### src/rtl/range_session_ctrl.sv
// Session sequencer for an attached min/max range unit: accepts a sample count,
// streams that many samples through, and returns the captured range and count.
module range_session_ctrl #(
    parameter int WIDTH = 10,
    parameter int CNT_W = 8
) (
    input  logic             clock,
    input  logic             reset,
    input  logic             cmd_valid,
    input  logic [CNT_W-1:0] cmd_count,
    output logic             cmd_ready,
    input  logic             smp_valid,
    input  logic [WIDTH-1:0] smp_data,
    output logic             smp_ready,
    input  logic             abort,
    output logic             res_valid,
    input  logic             res_ready,
    output logic [WIDTH-1:0] res_range,
    output logic [CNT_W-1:0] res_count,
    output logic             res_error,
    output logic [WIDTH-1:0] rf_data,
    output logic             rf_go,
    output logic             rf_finish,
    input  logic [WIDTH-1:0] rf_range,
    input  logic             rf_error,
    output logic             busy
);

    typedef enum logic [1:0] {
        S_IDLE  = 2'd0,
        S_FIRST = 2'd1,
        S_RUN   = 2'd2,
        S_DONE  = 2'd3
    } state_t;

    state_t           state_q, state_d;
    logic [CNT_W-1:0] remaining_q, remaining_d;
    logic [CNT_W-1:0] res_count_q, res_count_d;
    logic             res_error_q, res_error_d;
    logic [WIDTH-1:0] res_range_q, res_range_d;
    logic [WIDTH-1:0] last_q, last_d;
    logic             smp_hs;
    logic [CNT_W-1:0] count_inc;

    always_ff @(posedge clock or posedge reset) begin
        if (reset) begin
            state_q     <= S_IDLE;
            remaining_q <= '0;
            res_count_q <= '0;
            res_error_q <= 1'b0;
            res_range_q <= '0;
            last_q      <= '0;
        end else begin
            state_q     <= state_d;
            remaining_q <= remaining_d;
            res_count_q <= res_count_d;
            res_error_q <= res_error_d;
            res_range_q <= res_range_d;
            last_q      <= last_d;
        end
    end

    // Count saturates rather than wrapping.
    assign count_inc = (res_count_q == {CNT_W{1'b1}}) ? res_count_q
                                                      : res_count_q + CNT_W'(1);

    always_comb begin
        state_d     = state_q;
        remaining_d = remaining_q;
        res_count_d = res_count_q;
        res_error_d = res_error_q;
        res_range_d = res_range_q;
        last_d      = last_q;
        cmd_ready   = 1'b0;
        smp_ready   = 1'b0;
        smp_hs      = 1'b0;
        rf_go       = 1'b0;
        rf_finish   = 1'b0;

        case (state_q)
            S_IDLE: begin
                cmd_ready = 1'b1;
                if (cmd_valid) begin
                    remaining_d = cmd_count;
                    res_count_d = '0;
                    res_error_d = 1'b0;
                    res_range_d = '0;
                    if (cmd_count < CNT_W'(2)) begin
                        res_error_d = 1'b1;
                        state_d     = S_DONE;
                    end else begin
                        state_d = S_FIRST;
                    end
                end
            end
            S_FIRST: begin
                if (abort) begin
                    state_d = S_IDLE;
                end else begin
                    smp_ready = 1'b1;
                    if (smp_valid) begin
                        smp_hs      = 1'b1;
                        rf_go       = 1'b1;
                        last_d      = smp_data;
                        res_count_d = count_inc;
                        remaining_d = remaining_q - CNT_W'(1);
                        state_d     = S_RUN;
                    end
                end
            end
            S_RUN: begin
                if (abort) begin
                    // Close the range unit's session; the pending sample is refused.
                    rf_finish = 1'b1;
                    state_d   = S_IDLE;
                end else begin
                    smp_ready = 1'b1;
                    if (smp_valid) begin
                        smp_hs      = 1'b1;
                        last_d      = smp_data;
                        res_count_d = count_inc;
                        if (remaining_q == CNT_W'(1)) begin
                            rf_finish   = 1'b1;
                            res_range_d = rf_range;
                            res_error_d = res_error_q | rf_error;
                            state_d     = S_DONE;
                        end else begin
                            remaining_d = remaining_q - CNT_W'(1);
                        end
                    end
                end
            end
            S_DONE: begin
                if (res_ready) begin
                    state_d = S_IDLE;
                end
            end
            default: begin
                state_d = S_IDLE;
            end
        endcase
    end

    // Outside a handshake the range unit sees the last sample, leaving min/max untouched.
    assign rf_data   = smp_hs ? smp_data : last_q;
    assign res_valid = (state_q == S_DONE);
    assign res_range = res_range_q;
    assign res_count = res_count_q;
    assign res_error = res_error_q;
    assign busy      = (state_q != S_IDLE);

endmodule

### config.mk
export PLATFORM = asap7
export DESIGN_NAME = range_session_ctrl
export DESIGN_NICKNAME = d
export VERILOG_FILES = /design/src/rtl/range_session_ctrl.sv
export SDC_FILE = /design/constraint.sdc
export NUM_CORES = 1
export LEC_CHECK = 0
export ABC_AREA = 1
export BUFFER_PORTS_ARGS = -buffer_cell BUFx2_ASAP7_75t_R
export CAP_MARGIN = 15
export CORE_AREA = 1 1 11.5 8.6
export CORNER = BC
export CTS_CLUSTER_DIAMETER = 25
export DETAILED_ROUTE_END_ITERATION = 8
export DIE_AREA = 0 0 12.5 9.6
export GPL_TIMING_DRIVEN = 0
export HOLD_SLACK_MARGIN = 15.0
export PLACE_DENSITY = 0.77
export SLEW_MARGIN = 20
export SYNTH_ARGS = -nofsm -noshare
export SYNTH_HDL_FRONTEND = slang
export SYNTH_SLANG_ARGS = --single-unit
### constraint.sdc
# times in ps, capacitances in fF
create_clock -name clock -period 180 [get_ports clock]
set_clock_uncertainty 5 [all_clocks]
set_input_delay 27 -clock clock [delete_from_list [all_inputs] [get_ports clock]]
set_output_delay 27 -clock clock [all_outputs]
set_load 1 [all_outputs]
### asap7_excerpts/config.mk
# Excerpt of asap7/config.mk
# The design's config.mk overrides what is set with ?=.
export DONT_USE_CELLS          = *x1p*_ASAP7* *xp*_ASAP7*
export DONT_USE_CELLS          += SDF* ICG*
export IO_PLACER_H             ?= M4
export IO_PLACER_V             ?= M5
export MIN_ROUTING_LAYER       ?= M2
export MIN_CLK_ROUTING_LAYER   ?= M4
export MAX_ROUTING_LAYER       ?= M7
### asap7_excerpts/tech.lef
# Excerpt of asap7/lef/asap7_tech_1x_201209.lef
LAYER M2
  TYPE ROUTING ;
  DIRECTION HORIZONTAL ;
  WIDTH 0.018 ;
  PITCH 0.045 0.036 ;
END M2
LAYER M3
  TYPE ROUTING ;
  DIRECTION VERTICAL ;
  PITCH 0.036 ;
  WIDTH 0.018 ;
END M3
LAYER M4
  TYPE ROUTING ;
  DIRECTION HORIZONTAL ;
  PITCH 0.048 ;
  WIDTH 0.024 ;
END M4
LAYER M5
  TYPE ROUTING ;
  DIRECTION VERTICAL ;
  PITCH 0.048 ;
  WIDTH 0.024 ;
END M5
LAYER M6
  TYPE ROUTING ;
  DIRECTION HORIZONTAL ;
  PITCH 0.064 ;
  WIDTH 0.032 ;
END M6
LAYER M7
  TYPE ROUTING ;
  DIRECTION VERTICAL ;
  PITCH 0.064 ;
  WIDTH 0.032 ;
  TYPE ROUTING ;
  DIRECTION VERTICAL ;
END M7
# Excerpt of asap7/lef/asap7sc7p5t_28_R_1x_220121a.lef
SITE asap7sc7p5t
  CLASS CORE ;
  SIZE 0.054 BY 0.270 ;
END asap7sc7p5t
### asap7_excerpts/setRC.tcl
# Excerpt of asap7/setRC.tcl
# Resistance in kohm and capacitance in fF, per um of wire. Final timing uses extracted values instead.
set_layer_rc -layer M2 -resistance 4.62311E-02 -capacitance 1.84542E-01
set_layer_rc -layer M3 -resistance 3.63251E-02 -capacitance 1.53955E-01
set_layer_rc -layer M4 -resistance 2.03083E-02 -capacitance 1.89434E-01
set_layer_rc -layer M5 -resistance 1.93005E-02 -capacitance 1.71593E-01
set_layer_rc -layer M6 -resistance 1.18619E-02 -capacitance 1.76146E-01
set_layer_rc -layer M7 -resistance 1.25311E-02 -capacitance 1.47030E-01
set_wire_rc -signal -resistance 3.23151E-02 -capacitance 1.73323E-01
set_wire_rc -clock -resistance 5.13971E-02 -capacitance 1.44549E-01
### asap7_excerpts/cells.lib
/* Parts of the Liberty data used for synthesis and timing (excerpt, values as in the source).
   Cells: for some kinds of gate, the type with the most instances after synthesis (run 1). Some
   cells of the worst setup path after synthesis (run 1) are included. Some of that path's arcs have
   their delay table, in full. Units and nominal conditions, the same in each file, are given once.
   Other cells, attributes and tables are omitted. */
/* asap7/lib/NLDM/asap7sc7p5t_INVBUF_RVT_FF_nldm_220122.lib.gz */
library (asap7sc7p5t_INVBUF_RVT_FF_nldm_211120) {
  delay_model : table_lookup;
  capacitive_load_unit (1,ff);
  leakage_power_unit : "1pW";
  time_unit : "1ps";
  voltage_unit : "1V";
  nom_temperature : 0;
  nom_voltage : 0.77;
  operating_conditions (PVT_0P77V_0C) {
    process : 1;
    temperature : 0;
    voltage : 0.77;
  }
  cell (INVx1_ASAP7_75t_R) {
    area : 0.04374;
    leakage_power () {
      value : 32.6162;
    }
    pin (Y) {
      direction : output;
      function : "!A";
    }
    pin (A) {
      direction : input;
      capacitance : 0.683716;
    }
  }
}
/* asap7/lib/NLDM/asap7sc7p5t_OA_RVT_FF_nldm_211120.lib.gz */
library (asap7sc7p5t_OA_RVT_FF_nldm_211120) {
  cell (OAI21x1_ASAP7_75t_R) {
    area : 0.11664;
    leakage_power () {
      value : 91.5746;
    }
    pin (Y) {
      direction : output;
      function : "(!A1 * !A2) + (!B)";
    }
    pin (A1) {
      direction : input;
      capacitance : 1.23921;
    }
    pin (A2) {
      direction : input;
      capacitance : 1.07892;
    }
    pin (B) {
      direction : input;
      capacitance : 1.37889;
    }
  }
}
/* asap7/lib/NLDM/asap7sc7p5t_SIMPLE_RVT_FF_nldm_211120.lib.gz */
library (asap7sc7p5t_SIMPLE_RVT_FF_nldm_250407) {
  lu_table_template (delay_template_7x7) {
    variable_1 : input_net_transition;
    variable_2 : total_output_net_capacitance;
  }
  cell (NAND2x1_ASAP7_75t_R) {
    area : 0.08748;
    cell_leakage_power : 73.0228;
    leakage_power () {
      value : 73.0228;
    }
    pin (Y) {
      direction : output;
      function : "(!A) + (!B)";
    }
    pin (A) {
      direction : input;
      capacitance : 1.07898;
    }
    pin (B) {
      direction : input;
      capacitance : 1.08055;
    }
  }
  cell (NAND2x2_ASAP7_75t_R) {
    area : 0.1458;
    pin (Y) {
      direction : output;
      function : "(!A) + (!B)";
      timing () {
        related_pin : "B";
        timing_sense : negative_unate;
        timing_type : combinational;
        cell_fall (delay_template_7x7) {
          index_1 ("5, 10, 20, 40, 80, 160, 320");
          index_2 ("1.44, 2.88, 5.76, 11.52, 23.04, 46.08, 92.16");
          values ( \
            "5.19586, 6.74077, 9.7204, 15.5943, 27.2733, 50.5912, 97.2108", \
            "6.33679, 8.18775, 11.2237, 17.1119, 28.8092, 52.1383, 98.758", \
            "7.66387, 10.1078, 13.9841, 20.1783, 31.9038, 55.2383, 101.869", \
            "9.16517, 12.4305, 17.5801, 25.558, 38.0818, 61.4642, 108.167", \
            "10.6479, 14.888, 21.7986, 32.4248, 48.6971, 73.8867, 120.57", \
            "11.4928, 17.1735, 26.2761, 40.5253, 62.1803, 94.8745, 145.462", \
            "10.3385, 17.9382, 30.049, 48.7805, 77.8976, 121.511, 187.362" \
          );
        }
      }
    }
    pin (A) {
      direction : input;
      capacitance : 2.09909;
    }
    pin (B) {
      direction : input;
      capacitance : 2.22176;
    }
  }
  cell (NOR2x1_ASAP7_75t_R) {
    area : 0.08748;
    pin (Y) {
      direction : output;
      function : "(!A * !B)";
      timing () {
        related_pin : "A";
        timing_sense : negative_unate;
        timing_type : combinational;
        cell_fall (delay_template_7x7) {
          index_1 ("5, 10, 20, 40, 80, 160, 320");
          index_2 ("0.72, 1.44, 2.88, 5.76, 11.52, 23.04, 46.08");
          values ( \
            "6.96654, 8.75091, 12.1944, 18.948, 32.341, 59.0431, 112.399", \
            "8.47459, 10.2766, 13.7406, 20.5226, 33.9263, 60.629, 113.963", \
            "10.7685, 13.0528, 16.8839, 23.7075, 37.1277, 63.8568, 117.242", \
            "13.8616, 16.8677, 21.8466, 29.9675, 43.6113, 70.3589, 123.718", \
            "18.0619, 21.9238, 28.4973, 39.1519, 55.9191, 83.3349, 136.721", \
            "23.8376, 28.8276, 37.3514, 51.4132, 73.4674, 107.691, 162.808", \
            "31.9482, 38.4618, 49.5851, 67.7862, 96.8577, 141.957, 211.3" \
          );
        }
      }
    }
    pin (A) {
      direction : input;
      capacitance : 1.08944;
    }
    pin (B) {
      direction : input;
      capacitance : 1.10419;
    }
  }
}
/* asap7/lib/NLDM/asap7sc7p5t_SEQ_RVT_FF_nldm_220123.lib */
library (asap7sc7p5t_SEQ_RVT_FF_nldm_220123) {
  lu_table_template (delay_template_7x7) {
    variable_1 : input_net_transition;
    variable_2 : total_output_net_capacitance;
  }
  cell (DFFASRHQNx1_ASAP7_75t_R) {
    area : 0.37908;
    leakage_power () {
      value : 190.671;
    }
    pin (QN) {
      direction : output;
      function : "IQN";
      timing () {
        related_pin : "CLK";
        timing_sense : non_unate;
        timing_type : rising_edge;
        cell_rise (delay_template_7x7) {
          index_1 ("5, 10, 20, 40, 80, 160, 320");
          index_2 ("0.72, 1.44, 2.88, 5.76, 11.52, 23.04, 46.08");
          values ( \
            "36.9439, 40.4758, 46.3054, 55.9834, 72.4464, 103.23, 163.707", \
            "38.459, 42.001, 47.8334, 57.5094, 74.0094, 104.727, 165.441", \
            "41.1668, 44.7092, 50.5411, 60.2201, 76.7139, 107.432, 168.159", \
            "45.1073, 48.6359, 54.4694, 64.1477, 80.6348, 111.372, 172.001", \
            "50.24, 53.786, 59.6159, 69.2883, 85.7843, 116.456, 177.253", \
            "56.9003, 60.432, 66.263, 75.9417, 92.3965, 123.158, 183.723", \
            "64.9872, 68.507, 74.3301, 83.9773, 100.474, 131.281, 191.669" \
          );
        }
      }
    }
    pin (CLK) {
      direction : input;
      capacitance : 0.503152;
    }
    pin (D) {
      direction : input;
      capacitance : 0.623429;
    }
    pin (RESETN) {
      direction : input;
      capacitance : 0.802909;
    }
    pin (SETN) {
      direction : input;
      capacitance : 1.16446;
    }
    ff (IQN,IQNN) {
      clear : "!SETN";
      clocked_on : "CLK";
      next_state : "!D";
      preset : "!RESETN";
    }
  }
}
# After elaboration in Yosys (flattened, before gate mapping)
# Cells that the tools add are included.
dict set report word_totals {
  register_bits 39
}
dict set report classes {
  n_reduce_logical 11
  addsub 2
  muxes 44
  order_cmp 1
  eq_ne 19
  bitwise 2
}
# operator count
set ops {}
lappend ops {{8-bit two-way mux} 10}
lappend ops {{10-bit two-way mux} 5}
lappend ops {{8-bit one-hot mux with 3 select lines} 1}
lappend ops {{10-bit one-hot mux with 2 select lines} 1}
lappend ops {{2-bit inequality test, second input constant} 9}
lappend ops {{1-bit two-way mux} 16}
lappend ops {{2-bit two-way mux} 8}
lappend ops {{8-bit one-hot mux with 2 select lines} 1}
lappend ops {{5-bit AND reduction} 3}
lappend ops {{3-bit inequality test, second input constant} 3}
lappend ops {{8-bit by 1-bit adder with 8-bit output, second input constant} 1}
lappend ops {{8-bit by 1-bit equality test with 1-bit output, second input constant} 1}
lappend ops {{8-bit equality test, second input constant} 1}
lappend ops {{8-bit by 2-bit < comparator with 1-bit output, second input constant} 1}
lappend ops {{2-bit one-hot mux with 4 select lines} 1}
lappend ops {{8-bit by 1-bit subtractor with 8-bit output, second input constant} 1}
lappend ops {{7-bit AND reduction} 1}
lappend ops {{2-bit nonzero test} 3}
lappend ops {{2-bit equality test, second input constant} 2}
lappend ops {{2-bit by 1-bit inequality test with 1-bit output, second input constant} 2}
lappend ops {{3-bit AND reduction} 1}
lappend ops {{3-bit nonzero test} 1}
lappend ops {{2-bit by 1-bit equality test with 1-bit output, second input constant} 1}
lappend ops {{2-bit logical NOT} 1}
lappend ops {{other kinds (4)} 4}

# Longest topological paths before layout
# Gate-level depths: netlist (run 1).
dict set report logic_depth {
  word_depth 5
  mapped_depth 8
  ltp_nobuf 8
}

# Worst setup path after synthesis (run 1)
# OpenSTA, ideal clock, no wires.
dict set report synth_timing {
  kind {flip-flop to flip-flop}
  start {register res_count_q[0], in the netlist res_count[0]}
  end {register res_count_q[4], in the netlist res_count[4]}
  path_stages_with_launch 8
  t_required_ps 159.9
  period_less_slack_ps 192.8
  t_arrival_ps 172.7
  setup_ps 15.1
  path_slack_ps -12.8
  path_cell_list {DFFASRHQNx1 > NOR2x2 > NAND2x1 > NOR2x1 > NAND2x1 > NAND2x2 > BUFx12f > OAI21x1}
}
dict set report synth_between {
  elab_chain_cells 5
  elab_cells_between_ends 8
}
# element line
set synth_lines {}
lappend synth_lines {{start: declaration} 38} ;# logic [CNT_W-1:0] res_count_q, res_count_d;
lappend synth_lines {{start signal: assignment} 56} ;# res_count_q <= res_count_d;
lappend synth_lines {{8-bit by 1-bit adder with 8-bit output} 65} ;# : res_count_q + CNT_W'(1);
lappend synth_lines {{8-bit two-way mux} 64} ;# assign count_inc = (res_count_q == {CNT_W{1'b1}}) ? res_count_q
lappend synth_lines {{8-bit two-way mux} {101, 118}}
lappend synth_lines {{8-bit two-way mux} 97} ;# if (abort) begin
lappend synth_lines {{8-bit one-hot mux with 2 select lines} 80} ;# case (state_q)
# Several ways; a longest one is shown, not always the timed one. The select of a mux whose other input is x is not followed.
# A chain may end at the register's enable or synchronous reset.

# Worst setup path after layout (run 1)
dict set report layout_timing {
  start {register state_q[1]}
  end {output rf_data[5]}
}
dict set report layout_between {
  elab_chain_cells 4
  elab_cells_between_ends 5
}
# element line
set layout_lines {}
lappend layout_lines {{start: declaration} 36} ;# state_t state_q, state_d;
lappend layout_lines {{start signal: assignment} 54} ;# state_q <= state_d;
lappend layout_lines {{2-bit equality test or 2-bit by 1-bit equality test with 1-bit output (tied branches)} 80}
lappend layout_lines {{2-bit OR reduction (no source line) *} -}
lappend layout_lines {{1-bit two-way mux *} -}
lappend layout_lines {{10-bit two-way mux *} 145} ;# assign rf_data = smp_hs ? smp_data : last_q;
lappend layout_lines {{end: declaration} 21} ;# output logic [WIDTH-1:0] rf_data,
# Mark *: on every way between the ends. The rest lies on a longest branch, timed or not.

# The excerpt's cells in the synthesized netlist (run 1)
# cell count total_area_um2
set synth_cells_by_type {}
lappend synth_cells_by_type {NAND2x1 47 4.112}
lappend synth_cells_by_type {INVx1 44 1.925}
lappend synth_cells_by_type {DFFASRHQNx1 39 14.784}
lappend synth_cells_by_type {OAI21x1 36 4.199}
lappend synth_cells_by_type {NOR2x1 30 2.624}
lappend synth_cells_by_type {NAND2x2 5 0.729}
lappend synth_cells_by_type {{types not in the excerpt (18)} 83 8.938}
lappend synth_cells_by_type {{all cells} 284 37.310}

# Worst setup path after synthesis (run 1), arc by arc
# OpenSTA, ideal clock, no wires.
dict set report synth_path_start {
  kind {flip-flop to flip-flop}
  launch_clock_arrival_ps 0.0
}
# cell arc edges in_slew_ps load_fF cell_delay_ps
set synth_arcs {}
lappend synth_arcs {DFFASRHQNx1 CLK->QN rise->rise 0.0 4.24 49.4}
lappend synth_arcs {NOR2x2 A->Y rise->fall 35.2 4.16 18.0}
lappend synth_arcs {NAND2x1 A->Y fall->rise 20.6 3.83 21.5}
lappend synth_arcs {NOR2x1 A->Y rise->fall 29.6 2.36 17.7}
lappend synth_arcs {NAND2x1 B->Y fall->rise 20.6 3.63 19.5}
lappend synth_arcs {NAND2x2 B->Y rise->fall 27.5 6.92 16.7}
lappend synth_arcs {BUFx12f A->Y fall->fall 25.1 15.24 20.7}
lappend synth_arcs {OAI21x1 A1->Y fall->rise 11.7 0.62 9.3}
dict set report synth_path_end {
  t_arrival_ps 172.7
  t_required_ps 159.9
  path_slack_ps -12.8
}

==> reports/qor.csv, run 1 <==
stage,metric,value,unit
status,outcome,finished with violations,
status,violations,setup timing,
timing,finalMaxSlewViolations,0,
routing,wl,888,µm
floorplan,coreArea,76.0,µm²
routing,drc,0,
floorplan,start_util,49.1,%
cts,numCtsBuffers,5,
global_routing,grt-ovfl-total,0,
synth,synth_cells,284,
routing,m2Wirelength,313,µm
floorplan,die_area,120,µm²
cells_and_area,synthToLayoutAreaGrowth,53.7,%
run,maxCapViolations,0,
routing,dr_wl_m3,439,µm
routing,wl_m4,103,µm
global_routing,grt_pass1_wl,1.35,mm
setup_path,critical_path_arrival,199,ps
setup_path,crit_type,flop to output pin,
timing,fin_crit,231,ps
synth,synth_area_leaders,"DFFASRHQNx1 40%, OAI21x1 11%, NAND2x1 11%",
synth,synth_top_area_cell,DFFASRHQNx1,
power,peakVddDrop,17.9,mV
timing,tightest_slew,77.4,ps
synth,synth.top_cells.by_count,"47 x NAND2x1, 44 x INVx1, 39 x DFFASRHQNx1",
synth,netlist_area,37.3,µm²
floorplan,die_h,9.60,µm
synth,syn_area_per_cell,0.131,µm²
timing,relSlewSlack,75.8,%
cts,cts_tree,done,
timing,setup_viol,46,
timing,final_hold_viol_count,0,
setup_path,endpoint,rf_data[5],
setup_path,r2r_end,remaining_q[6],
routing,wl_per_cell,1.63,µm
setup_path,crit_path_end_kind,output pin,
cells_and_area,antennaDiodeCount,0,
placement,routabilityCongestion,0.540,
timing,post-route-period-util,128,%
power,leakagePower,32.8,nW
floorplan,row_count,27,
power,cellPowerDensity,42600,nW/µm²
global_routing,grt_max_degree,40,
cells_and_area,nets,525,
routing,via_per_inst,5.96,
synth,ys_seq_area_share,39.6,%
timing,clock.fmax,4.34,GHz
routing,drt-initial-drc-count,35,
min_path,hold_class,primary input to flop,
setup_path,worst_path_largest_cell_delay,54,ps
timing,postLayoutSetupSlackWorst,-50.5,ps
setup_path,critPathRequiredTime,148,ps
floorplan,die_x,12.5,µm
synth,synth_flop_cell,DFFASRHQNx1,
synth,yosysUniqueCellTypes,24,
setup_path,timing.rr.start,state_q[1],
cells_and_area,drive_gt1_share,49.3,%
routing,dr_total_vias,3246,
setup_path,cp_cell_sequence,XNOR2x1 > NOR2x1 > BUFx3 > NOR2x1 > AO21x1 > BUFx3,
setup_path,crit_start,state_q[1],
routing,dr.pass1.iters,4,
floorplan,io_pins,70,
setup_path,critical-path-slowest-cell,DFFASRHQNx1,
synth,synth_top_area_share,39.6,%
setup_path,worstSetupStartpointType,flop,
synth,synth-seq-cells,39,
routing,top_layer,M5,
synth,synth.most_common_cell,NAND2x1,
setup_path,worstPathMaxFanout,5,
cts,clk_latency,40,ps
placement,port_buffers,69,
placement,post-dp-hpwl,574,µm
global_routing,first_global_vias,3085,
setup_path,r2r_slack,-30,ps
global_routing,grt_usage,8.83,%
timing,rsz0062_at_grt,yes,
cts,path_clk_slew,28,ps
cts,clock_path_buffers,2,
cts,clock-sinks,39,
cts,htree_num_levels,2,
cells_and_area,post-route-util,75.5,%
routing,drtAntennaViolNets,0,
synth,ys_warn_count,1,
synth,synthArstFlopShare,100,%
setup_path,r2r_cells,9,
timing,hold-worst-slack,16.3,ps
cts,cts-root-buf,BUFx2,
## worst min-delay path by stage
stage | to | start | cells after the start
5_1_grt | last_q[1] | smp_data[1] | 4
6_report | remaining_q[6] | cmd_count[6] | 5
3_5_place_dp | res_range[4] | res_range[4] | 1
3_3_place_gp | res_range[4] | res_range[4] | 1
2_1_floorplan | last_q[0] | smp_data[0] | 1
4_1_cts | remaining_q[6] | cmd_count[6] | 5
## layer usage
layer  track usage, %  vias to the layer above
M4               2.55                       40
M7                  0                        -
M5               2.52                        0
M3               17.8                      228
M6                  0                        0
M2               20.1                     1715
M1                  -                     1263
## worst max-delay path: cells and delay by family (launching register included)
kind | cells | cell delay (ps)
xor gates and xnor gates | 1 | 23
AOI/OAI and AO/OA | 1 | 19
buffers and inverters | 2 | 36
and+or+nand+nor | 2 | 25
DFF | 1 | 54
## where the power goes
part | switching, mW | total (mW) | internal, mW
Combinational | 0.853 | 1.69 | 0.836
Sequential | 0.103 | 0.551 | 0.448
Clock | 0.115 | 0.201 | 0.0860
## final cells by class
type	count	area (µm²)
Timing Repair Buffer	163	13.7
Tie cell	39	1.71
Fill cell	350	18.6
Inverter	44	2.17
Clock inverter	1	0.0875
Tap cell	54	1.57
Multi-Input combinational cell	189	21.5
Clock buffer	7	0.671
Buffer	9	1.17
Sequential cell	39	14.8
## stage by stage
| stage | cell area, µm² | setup WS, ps | std cells | TNS, ps | power (mW) |
|---|---|---|---|---|---|
| 5_1_grt | 57.4 | -57.0 | 545 | -1505 | 2.52 |
| 4_1_cts | 52.8 | -50.6 | 519 | -1080 | 2.20 |
| 3_3_place_gp | 45.8 | -22.6 | 445 | -565 | 1.70 |
| 2_1_floorplan | 39.2 | -8.50 | 322 | -75.6 | 1.49 |
| 3_5_place_dp | 45.8 | -25.1 | 445 | -627 | 1.72 |
| 6_report | 57.4 | -50.5 | 545 | -1278 | 2.44 |
## logic make-up (layout without fill, tap and decap cells)
| family | after synthesis | count (layout) | share of synthesized area (%) |
|---|---|---|---|
| buffers and inverters | 55 | 224 | 8.32 |
| and+or+nand+nor | 114 | 114 | 29.7 |
| AOI/OAI and AO/OA | 70 | 70 | 20.1 |
| other | 1 | 39 | 0.117 |
| DFF | 39 | 39 | 39.6 |
| xor gates and xnor gates | 5 | 5 | 2.19 |
## state kept, by name, summed over array words and instances (netlist names)
name,count
last_q,10
remaining_q,8
res_count,8
res_error,1
res_range,10
state_q,2
## cell usage in the layout, fill, tap and decap left out, drive strengths merged
master and n:
NAND2 52, BUF 179, AOI21 6, OAI21 36, AOI22 1, DFFASRHQN 39
OR3 1, OA21 6, NOR3 2, OR4 1, AND3 14, AND2 5
NOR2 31, INV 45, TIEHI 39, AO21 21, XOR2 4, NAND3 8
XNOR2 1
## timing repair
item	in CTS	in global routing
pin swaps	8	17
resized for setup	40	48
setup buffers	27	22
hold buffers	35	5
gates cloned	4	0
setup endpoints to repair	42	45
endpoints found under the hold margin	30	13
(Power assumes the default switching activity.)
==> run 2: changes to the inputs <==
--- a/config.mk
+++ b/config.mk
@@ -8,14 +8,15 @@
 export ABC_AREA = 1
 export BUFFER_PORTS_ARGS = -buffer_cell BUFx2_ASAP7_75t_R
 export CAP_MARGIN = 15
-export CORE_AREA = 1 1 11.5 8.6
+export CORE_AREA = 1 1 11 8.2
 export CORNER = BC
 export CTS_CLUSTER_DIAMETER = 25
 export DETAILED_ROUTE_END_ITERATION = 8
-export DIE_AREA = 0 0 12.5 9.6
+export DIE_AREA = 0 0 12 9.2
 export GPL_TIMING_DRIVEN = 0
 export HOLD_SLACK_MARGIN = 15.0
-export PLACE_DENSITY = 0.77
+export PLACE_DENSITY = 0.81
+export SETUP_SLACK_MARGIN = 30.0
 export SLEW_MARGIN = 20
 export SYNTH_ARGS = -nofsm -noshare
 export SYNTH_HDL_FRONTEND = slang
==> constraint.sdc (replaced) <==
# times in ps, capacitances in fF
create_clock -name clock -period 240 [get_ports clock]
set_clock_uncertainty 5 [all_clocks]
set_input_delay 36 -clock clock [delete_from_list [all_inputs] [get_ports clock]]
set_output_delay 36 -clock clock [all_outputs]
set_load 1 [all_outputs]
==> run 2 against run 1 <==
The run still ends with setup timing unresolved. Sequential cell count stayed put. Non-clock buffer count is 13 lower. Count of clock-buffer cells in the layout is 1 lower. Register-to-register slack better by 52 ps. Setup slack better by 43 ps. Clock power is 23% lower. Core utilization is 3.4 points higher.
==> reports/qor.csv, run 2 (synthesis gave the netlist of run 1 again) <==
stage,metric,value,unit,change
global_routing,grt-ovfl-total,0,,unchanged
cts,numCtsBuffers,5,,unchanged
setup_path,critical-path-slowest-cell,DFFASRHQNx1,,
setup_path,cp_cell_sequence,BUFx6f > XNOR2x1 > NOR2x1 > BUFx3 > NOR2x1 > AO21x1 > BUFx3,,
global_routing,grt_max_degree,40,,unchanged
cells_and_area,fin_area,55.0,µm²,-4.1%
cells_and_area,synthToLayoutAreaGrowth,47.4,%,
status,violations,setup timing,,
min_path,holdPathStages,5,,unchanged
cells_and_area,post_layout_nonfiller_instances,530,,-2.8%
cells_and_area,final.fill_count,304,,-13%
floorplan,start_util,53.5,%,+4.4 points
timing,tightest_slew,110,ps,+32.2 ps
setup_path,worstPathMaxFanout,5,,unchanged
cts,htree_num_levels,2,,unchanged
setup_path,critPathRequiredTime,199,ps,+51 ps
floorplan,die_x,12,µm,-4.0%
routing,drt-initial-drc-count,68,,+94%
placement,post-dp-hpwl,578,µm,+0.70%
timing,rsz0062_at_grt,yes,,
timing,relSlewSlack,65.7,%,-10 points
cells_and_area,antennaDiodeCount,0,,unchanged
cts,path_clk_slew,29,ps,about the same
placement,placed_area,45.5,µm²,-0.54%
min_path,hold_path_end,remaining_q[5],,
setup_path,r2r_end,res_count[3],,
placement,port_buffers,69,,unchanged
global_routing,grt_pass1_wl,1.30,mm,-4.0%
routing,via_per_inst,6.14,,+3.1%
timing,final_hold_viol_count,0,,unchanged
cells_and_area,drive_gt1_share,44.1,%,-5.1 points
setup_path,crit_path_end_kind,output pin,,
cts,clock_path_buffers,2,,unchanged
setup_path,worstSetupStartpointType,flop,,
cts,clk_latency,41,ps,about the same
cts,cts_tree,done,,
timing,clock.fmax,4.04,GHz,
timing,postLayoutSetupSlackWorst,-7.47,ps,+43.0 ps
cts,clock-sinks,39,,unchanged
routing,wl_per_cell,1.78,µm,+9.4%
power,leakagePower,30.3,nW,-7.6%
floorplan,coreArea,69.8,µm²,-8.2%
routing,wl,945,µm,+6.4%
routing,dr.pass1.iters,3,,-1
floorplan,die_area,110,µm²,-8.0%
floorplan,row_count,26,,-3.7%
setup_path,timing.rr.start,state_q[0],,
timing,finalMaxSlewViolations,0,,unchanged
timing,setup_viol,10,,-78%
setup_path,r2r_slack,22,ps,+52 ps
routing,drc,0,,unchanged
placement,numPlacedInstances,443,,-0.45%
setup_path,crit_type,flop to output pin,,
power,peakVddDrop,12.4,mV,-31%
min_path,hold_class,primary input to flop,,
cells_and_area,layout_common_cells,"92 x BUFx2, 56 x BUFx3, 39 x INVx1, 39 x DFFASRHQNx1, 39 x TIEHIx1",,
status,outcome,finished with violations,,
power,cellPowerDensity,33100,nW/µm²,-22%
routing,dr_total_vias,3254,,+0.25%
setup_path,r2r_cells,10,,+1
timing,fin_crit,247,ps,
global_routing,grt_usage,8.89,%,+0.068 points
cells_and_area,nets,512,,-2.5%
floorplan,io_pins,70,,unchanged
setup_path,critical_path_arrival,206,ps,+8 ps
min_path,hold_start,cmd_count[5],,
cells_and_area,final_common_cell,BUFx2,,
run,maxCapViolations,0,,unchanged
setup_path,worst_path_largest_cell_delay,47,ps,-7 ps
routing,drtAntennaViolNets,0,,unchanged
global_routing,first_global_vias,3023,,-2.0%
timing,post-route-period-util,103,%,
placement,routabilityCongestion,0.521,,-3.6%
cts,cts-root-buf,BUFx2,,
floorplan,die_h,9.20,µm,-4.2%
## run 2: changes by cell type in the layout (fill, tap and decap cells not counted), sizes merged
cell  previous run  this run
INV             45        46
BUF            179       165
## run 2: worst max-delay path by stage
stage               startpoint    endpoint  slack [ps]  depth (start not counted)
finish              state_q[0]  rf_data[1]          -7                          7
global route        state_q[0]  rf_data[1]         -12                          7
floorplan           state_q[1]  rf_data[0]          47                          6
global placement    state_q[0]  rf_data[8]          21                          7
detailed placement  state_q[0]  rf_data[2]          21                          7
CTS                 state_q[0]  rf_data[8]          -2                          7
## run 2: layout make-up
cell class / count / area (µm²) / share of cell area (%)
repair buffers: 148 / 12.3 / 22.3
inverters: 44 / 2.07 / 3.76
clock buffers: 6 / 0.598 / 1.09
well taps: 52 / 1.52 / 2.76
multi-input cells: 189 / 20.5 / 37.2
flip-flops and latches: 39 / 14.8 / 26.9
tie cells: 39 / 1.71 / 3.10
clock inverters: 2 / 0.175 / 0.318
plain buffers: 11 / 1.40 / 2.55
## run 2: stage by stage
step / power (mW) / setup TNS (ps) / util [%] / hold slack [ps] / setup slack [ps]
finish: 1.82 / -45.6 / 78.8 / 17.3 / -7.47
CTS: 1.56 / -4.02 / 72.4 / 15.0 / -1.51
detailed placement: 1.28 / 0 / 65.3 / 33.1 / 20.9
global route: 1.87 / -93.6 / 78.8 / 16.5 / -12.2
global placement: 1.27 / 0 / 65.3 / 32.7 / 21.3
floorplan: 1.11 / 0 / - / 32.0 / 46.6
## run 2: routing by layer
metal	GRT usage, %	wire length, µm	up-vias
M5	3.78	49	2
M2	19.7	315	1727
M4	2.38	87	57
M7	0	0	-
M1	-	-	1238
M3	17.6	492	230
M6	0	0	0
## run 2: critical path, delay by kind of cell (launching register included)
| family | cells | cell delay, ps |
|---|---|---|
| compound gates | 1 | 20 |
| simple gates | 2 | 26 |
| buf+inv | 3 | 53 |
| flops | 1 | 47 |
| xor+xnor | 1 | 17 |
## run 2: report_power, final
group / internal (mW) / total (mW) / leakage [nW] / switching (mW)
sequential: 0.336 / 0.420 / 4.22 / 0.0838
clock: 0.0627 / 0.154 / 0.576 / 0.0917
combinational: 0.621 / 1.24 / 25.6 / 0.623
total: 1.02 / 1.82 / 30.3 / 0.799
## run 2: timing repair
| item | 4_1_cts | 5_1_grt |
|---|---|---|
| gates resized for setup | 24 | 45 |
| pin swaps | 7 | 13 |
| gates cloned | 1 | 2 |
| setup buffers | 18 | 24 |
| hold endpoints to repair | 25 | 18 |
| endpoints found under the setup margin | 18 | 34 |
| hold buffers | 28 | 4 |
==> run 3: changes to the inputs <==
--- a/config.mk
+++ b/config.mk
@@ -8,14 +8,14 @@
 export ABC_AREA = 1
 export BUFFER_PORTS_ARGS = -buffer_cell BUFx2_ASAP7_75t_R
 export CAP_MARGIN = 15
-export CORE_AREA = 1 1 11 8.2
+export CORE_AREA = 1 1 11.5 8.6
 export CORNER = BC
 export CTS_CLUSTER_DIAMETER = 25
 export DETAILED_ROUTE_END_ITERATION = 8
-export DIE_AREA = 0 0 12 9.2
+export DIE_AREA = 0 0 12.5 9.6
 export GPL_TIMING_DRIVEN = 0
 export HOLD_SLACK_MARGIN = 15.0
-export PLACE_DENSITY = 0.81
+export PLACE_DENSITY = 0.74
 export SETUP_SLACK_MARGIN = 30.0
 export SLEW_MARGIN = 20
 export SYNTH_ARGS = -nofsm -noshare
==> constraint.sdc (replaced) <==
# times in ps, capacitances in fF
create_clock -name clock -period 224 [get_ports clock]
set_clock_uncertainty 5 [all_clocks]
set_input_delay 33.6 -clock clock [delete_from_list [all_inputs] [get_ports clock]]
set_output_delay 33.6 -clock clock [all_outputs]
set_load 5 [all_outputs]
==> run 3 against run 2 <==
The flow still finishes with violations (setup timing). Cell area increased by 6.7%. Largest cell class unchanged. Routed wire length fell by 1.2%. Setup slack got worse by 12 ps. Largest power group unchanged. Via count grew 0.40%. Sequential power rose by 3%. Combinational power up 31%. Critical endpoint is now rf_data[3]. Sequential cell count is the same.
==> reports/qor.csv, run 3 (synthesis gave the netlist of run 1 again) <==
stage,metric,value,unit,change
cells_and_area,drive_gt1_share,51.2,%,+7.1 points
min_path,holdPathStages,4,,-1
setup_path,critical_path_arrival,205,ps,-2 ps
setup_path,timing.rr.start,state_q[0],,
min_path,hold_start,cmd_count[2],,
floorplan,die_h,9.60,µm,+4.3%
routing,drtAntennaViolNets,0,,unchanged
placement,post-dp-hpwl,587,µm,+1.6%
floorplan,row_count,27,,+3.8%
cells_and_area,layout_common_cells,"92 x BUFx2, 51 x BUFx3, 39 x DFFASRHQNx1, 39 x TIEHIx1, 36 x OAI21x1",,
routing,dr.pass1.iters,4,,+1
cts,path_clk_slew,29,ps,about the same
cts,htree_num_levels,2,,unchanged
timing,setup_viol,10,,unchanged
timing,post-route-period-util,109,%,
cells_and_area,post_layout_nonfiller_instances,546,,+3.0%
cts,clock-sinks,39,,unchanged
setup_path,worstPathMaxFanout,5,,unchanged
placement,port_buffers,69,,unchanged
floorplan,die_area,120,µm²,+8.7%
timing,relSlewSlack,77.8,%,+12 points
setup_path,r2r_cells,10,,unchanged
floorplan,io_pins,70,,unchanged
cells_and_area,synthToLayoutAreaGrowth,57.3,%,
setup_path,worstSetupStartpointType,flop,,
routing,drc,0,,unchanged
setup_path,crit_path_end_kind,output pin,,
setup_path,crit_type,flop to output pin,,
power,cellPowerDensity,37700,nW/µm²,+14%
routing,drt-initial-drc-count,64,,-5.9%
setup_path,r2r_end,res_count[3],,
global_routing,grt-ovfl-total,0,,unchanged
cells_and_area,final_common_cell,BUFx2,,
min_path,hold_path_end,remaining_q[2],,
placement,dp_slack,7.06,ps,-13.8 ps
timing,clock.fmax,4.11,GHz,
floorplan,die_x,12.5,µm,+4.2%
timing,finalMaxSlewViolations,0,,unchanged
global_routing,grt_pass1_wl,1.38,mm,+6.0%
routing,wl_per_cell,1.71,µm,-4.1%
timing,hold-worst-slack,16.9,ps,-0.340 ps
cells_and_area,antennaDiodeCount,0,,unchanged
timing,final_hold_viol_count,0,,unchanged
timing,rsz0062_at_grt,yes,,
routing,dr_total_vias,3267,,+0.40%
timing,final.setup.tns,-162,ps,-117 ps
setup_path,critPathRequiredTime,185,ps,-14 ps
setup_path,critical-path-slowest-cell,DFFASRHQNx1,,
cells_and_area,nets,526,,+2.7%
cts,clock_path_buffers,2,,unchanged
floorplan,start_util,49.1,%,-4.4 points
setup_path,cp_cell_sequence,BUFx6f > XNOR2x1 > NOR2x1 > BUFx3 > NOR2x1 > AO21x2 > BUFx6f,,
placement,numPlacedInstances,447,,+0.90%
routing,wl,934,µm,-1.2%
timing,fin_crit,243,ps,
setup_path,r2r_slack,12,ps,-10 ps
placement,routabilityCongestion,0.526,,+0.94%
global_routing,grt_usage,9.14,%,+0.25 points
global_routing,first_global_vias,3074,,+1.7%
floorplan,coreArea,76.0,µm²,+8.9%
power,peakVddDrop,15.9,mV,+28%
routing,via_per_inst,5.98,,-2.5%
power,leakagePower,34.7,nW,+14%
cts,numCtsBuffers,5,,unchanged
power,power,2.21,mW,+22%
cts,clk_latency,41,ps,about the same
status,outcome,finished with violations,,
cts,cts-root-buf,BUFx2,,
setup_path,worst_path_largest_cell_delay,46,ps,about the same
run,maxCapViolations,0,,unchanged
global_routing,grt_max_degree,17,,-57%
timing,tightest_slew,71.1,ps,-38.6 ps
min_path,hold_class,primary input to flop,,
cts,cts_tree,done,,
status,violations,setup timing,,
timing,postLayoutSetupSlackWorst,-19.1,ps,-11.6 ps
run 3: cell types whose count changed in the layout (fill, tap and decap cells not counted), moves of 2 or more:
cell	delta
BUFx6f	+17
NAND2x1	-12
NAND2x2	+12
AO21x1	-10
AO21x2	+10
BUFx3	-5
INVx1	-4
AND3x1	-2
AND3x4	+2
BUFx10	+2
INVx3	+2
NOR2x1	+2
NOR2x2	-2
run 3: stage by stage:
step	area (µm²)	utilization, %
after floorplan	39.1	-
after detailed placement	46.1	60.7
final	58.7	77.3
after global placement	45.7	60.2
after global routing	58.7	77.3
after CTS	54.5	71.7
run 3: layout make-up:
class	count	area, µm²
Multi-Input combinational cell	189	21.6
Fill cell	342	17.3
Sequential cell	39	14.8
Timing Repair Buffer	162	14.6
Inverter	44	2.19
Tie cell	39	1.71
Tap cell	54	1.57
Buffer	11	1.46
Clock buffer	6	0.598
Clock inverter	2	0.175
run 3: power by group:
group / internal, mW / switching, mW
clock: 0.0672 / 0.0976
combinational: 0.772 / 0.845
sequential: 0.360 / 0.0718
run 3: layer usage:
| layer | track usage [%] | wire, µm | vias up |
|---|---|---|---|
| M1 | - | - | 1265 |
| M2 | 19.5 | 317 | 1762 |
| M3 | 18.4 | 477 | 185 |
| M4 | 2.89 | 88 | 55 |
| M5 | 3.93 | 50 | 0 |
| M6 | 0 | 0 | 0 |
| M7 | 0 | 0 | - |
run 3: what timing repair did:
action	CTS	global route
setup endpoints to repair	38	45
resized for setup	73	52
setup buffers	32	21
cloned	3	1
pin swaps	10	20
hold buffers	34	0
hold endpoints to repair	37	0
run 3: critical path: cells and delay by family (launching register included):
family / cells / cell delay (ps)
xor+xnor: 1 / 16
flops: 1 / 46
simple gates: 2 / 25
compound gates: 1 / 21
buf+inv: 3 / 53
run 3: worst max path at each step:
stage / start / slack, ps / depth (start not counted) / to
floorplan: state_q[1] / 31 / 8 / res_count[0]
finish: state_q[1] / -19 / 7 / rf_data[3]
global route: state_q[1] / -28 / 7 / rf_data[3]
CTS: state_q[0] / -17 / 7 / rf_data[6]
global placement: state_q[1] / 9 / 7 / rf_data[9]
detailed placement: state_q[0] / 7 / 7 / rf_data[0]
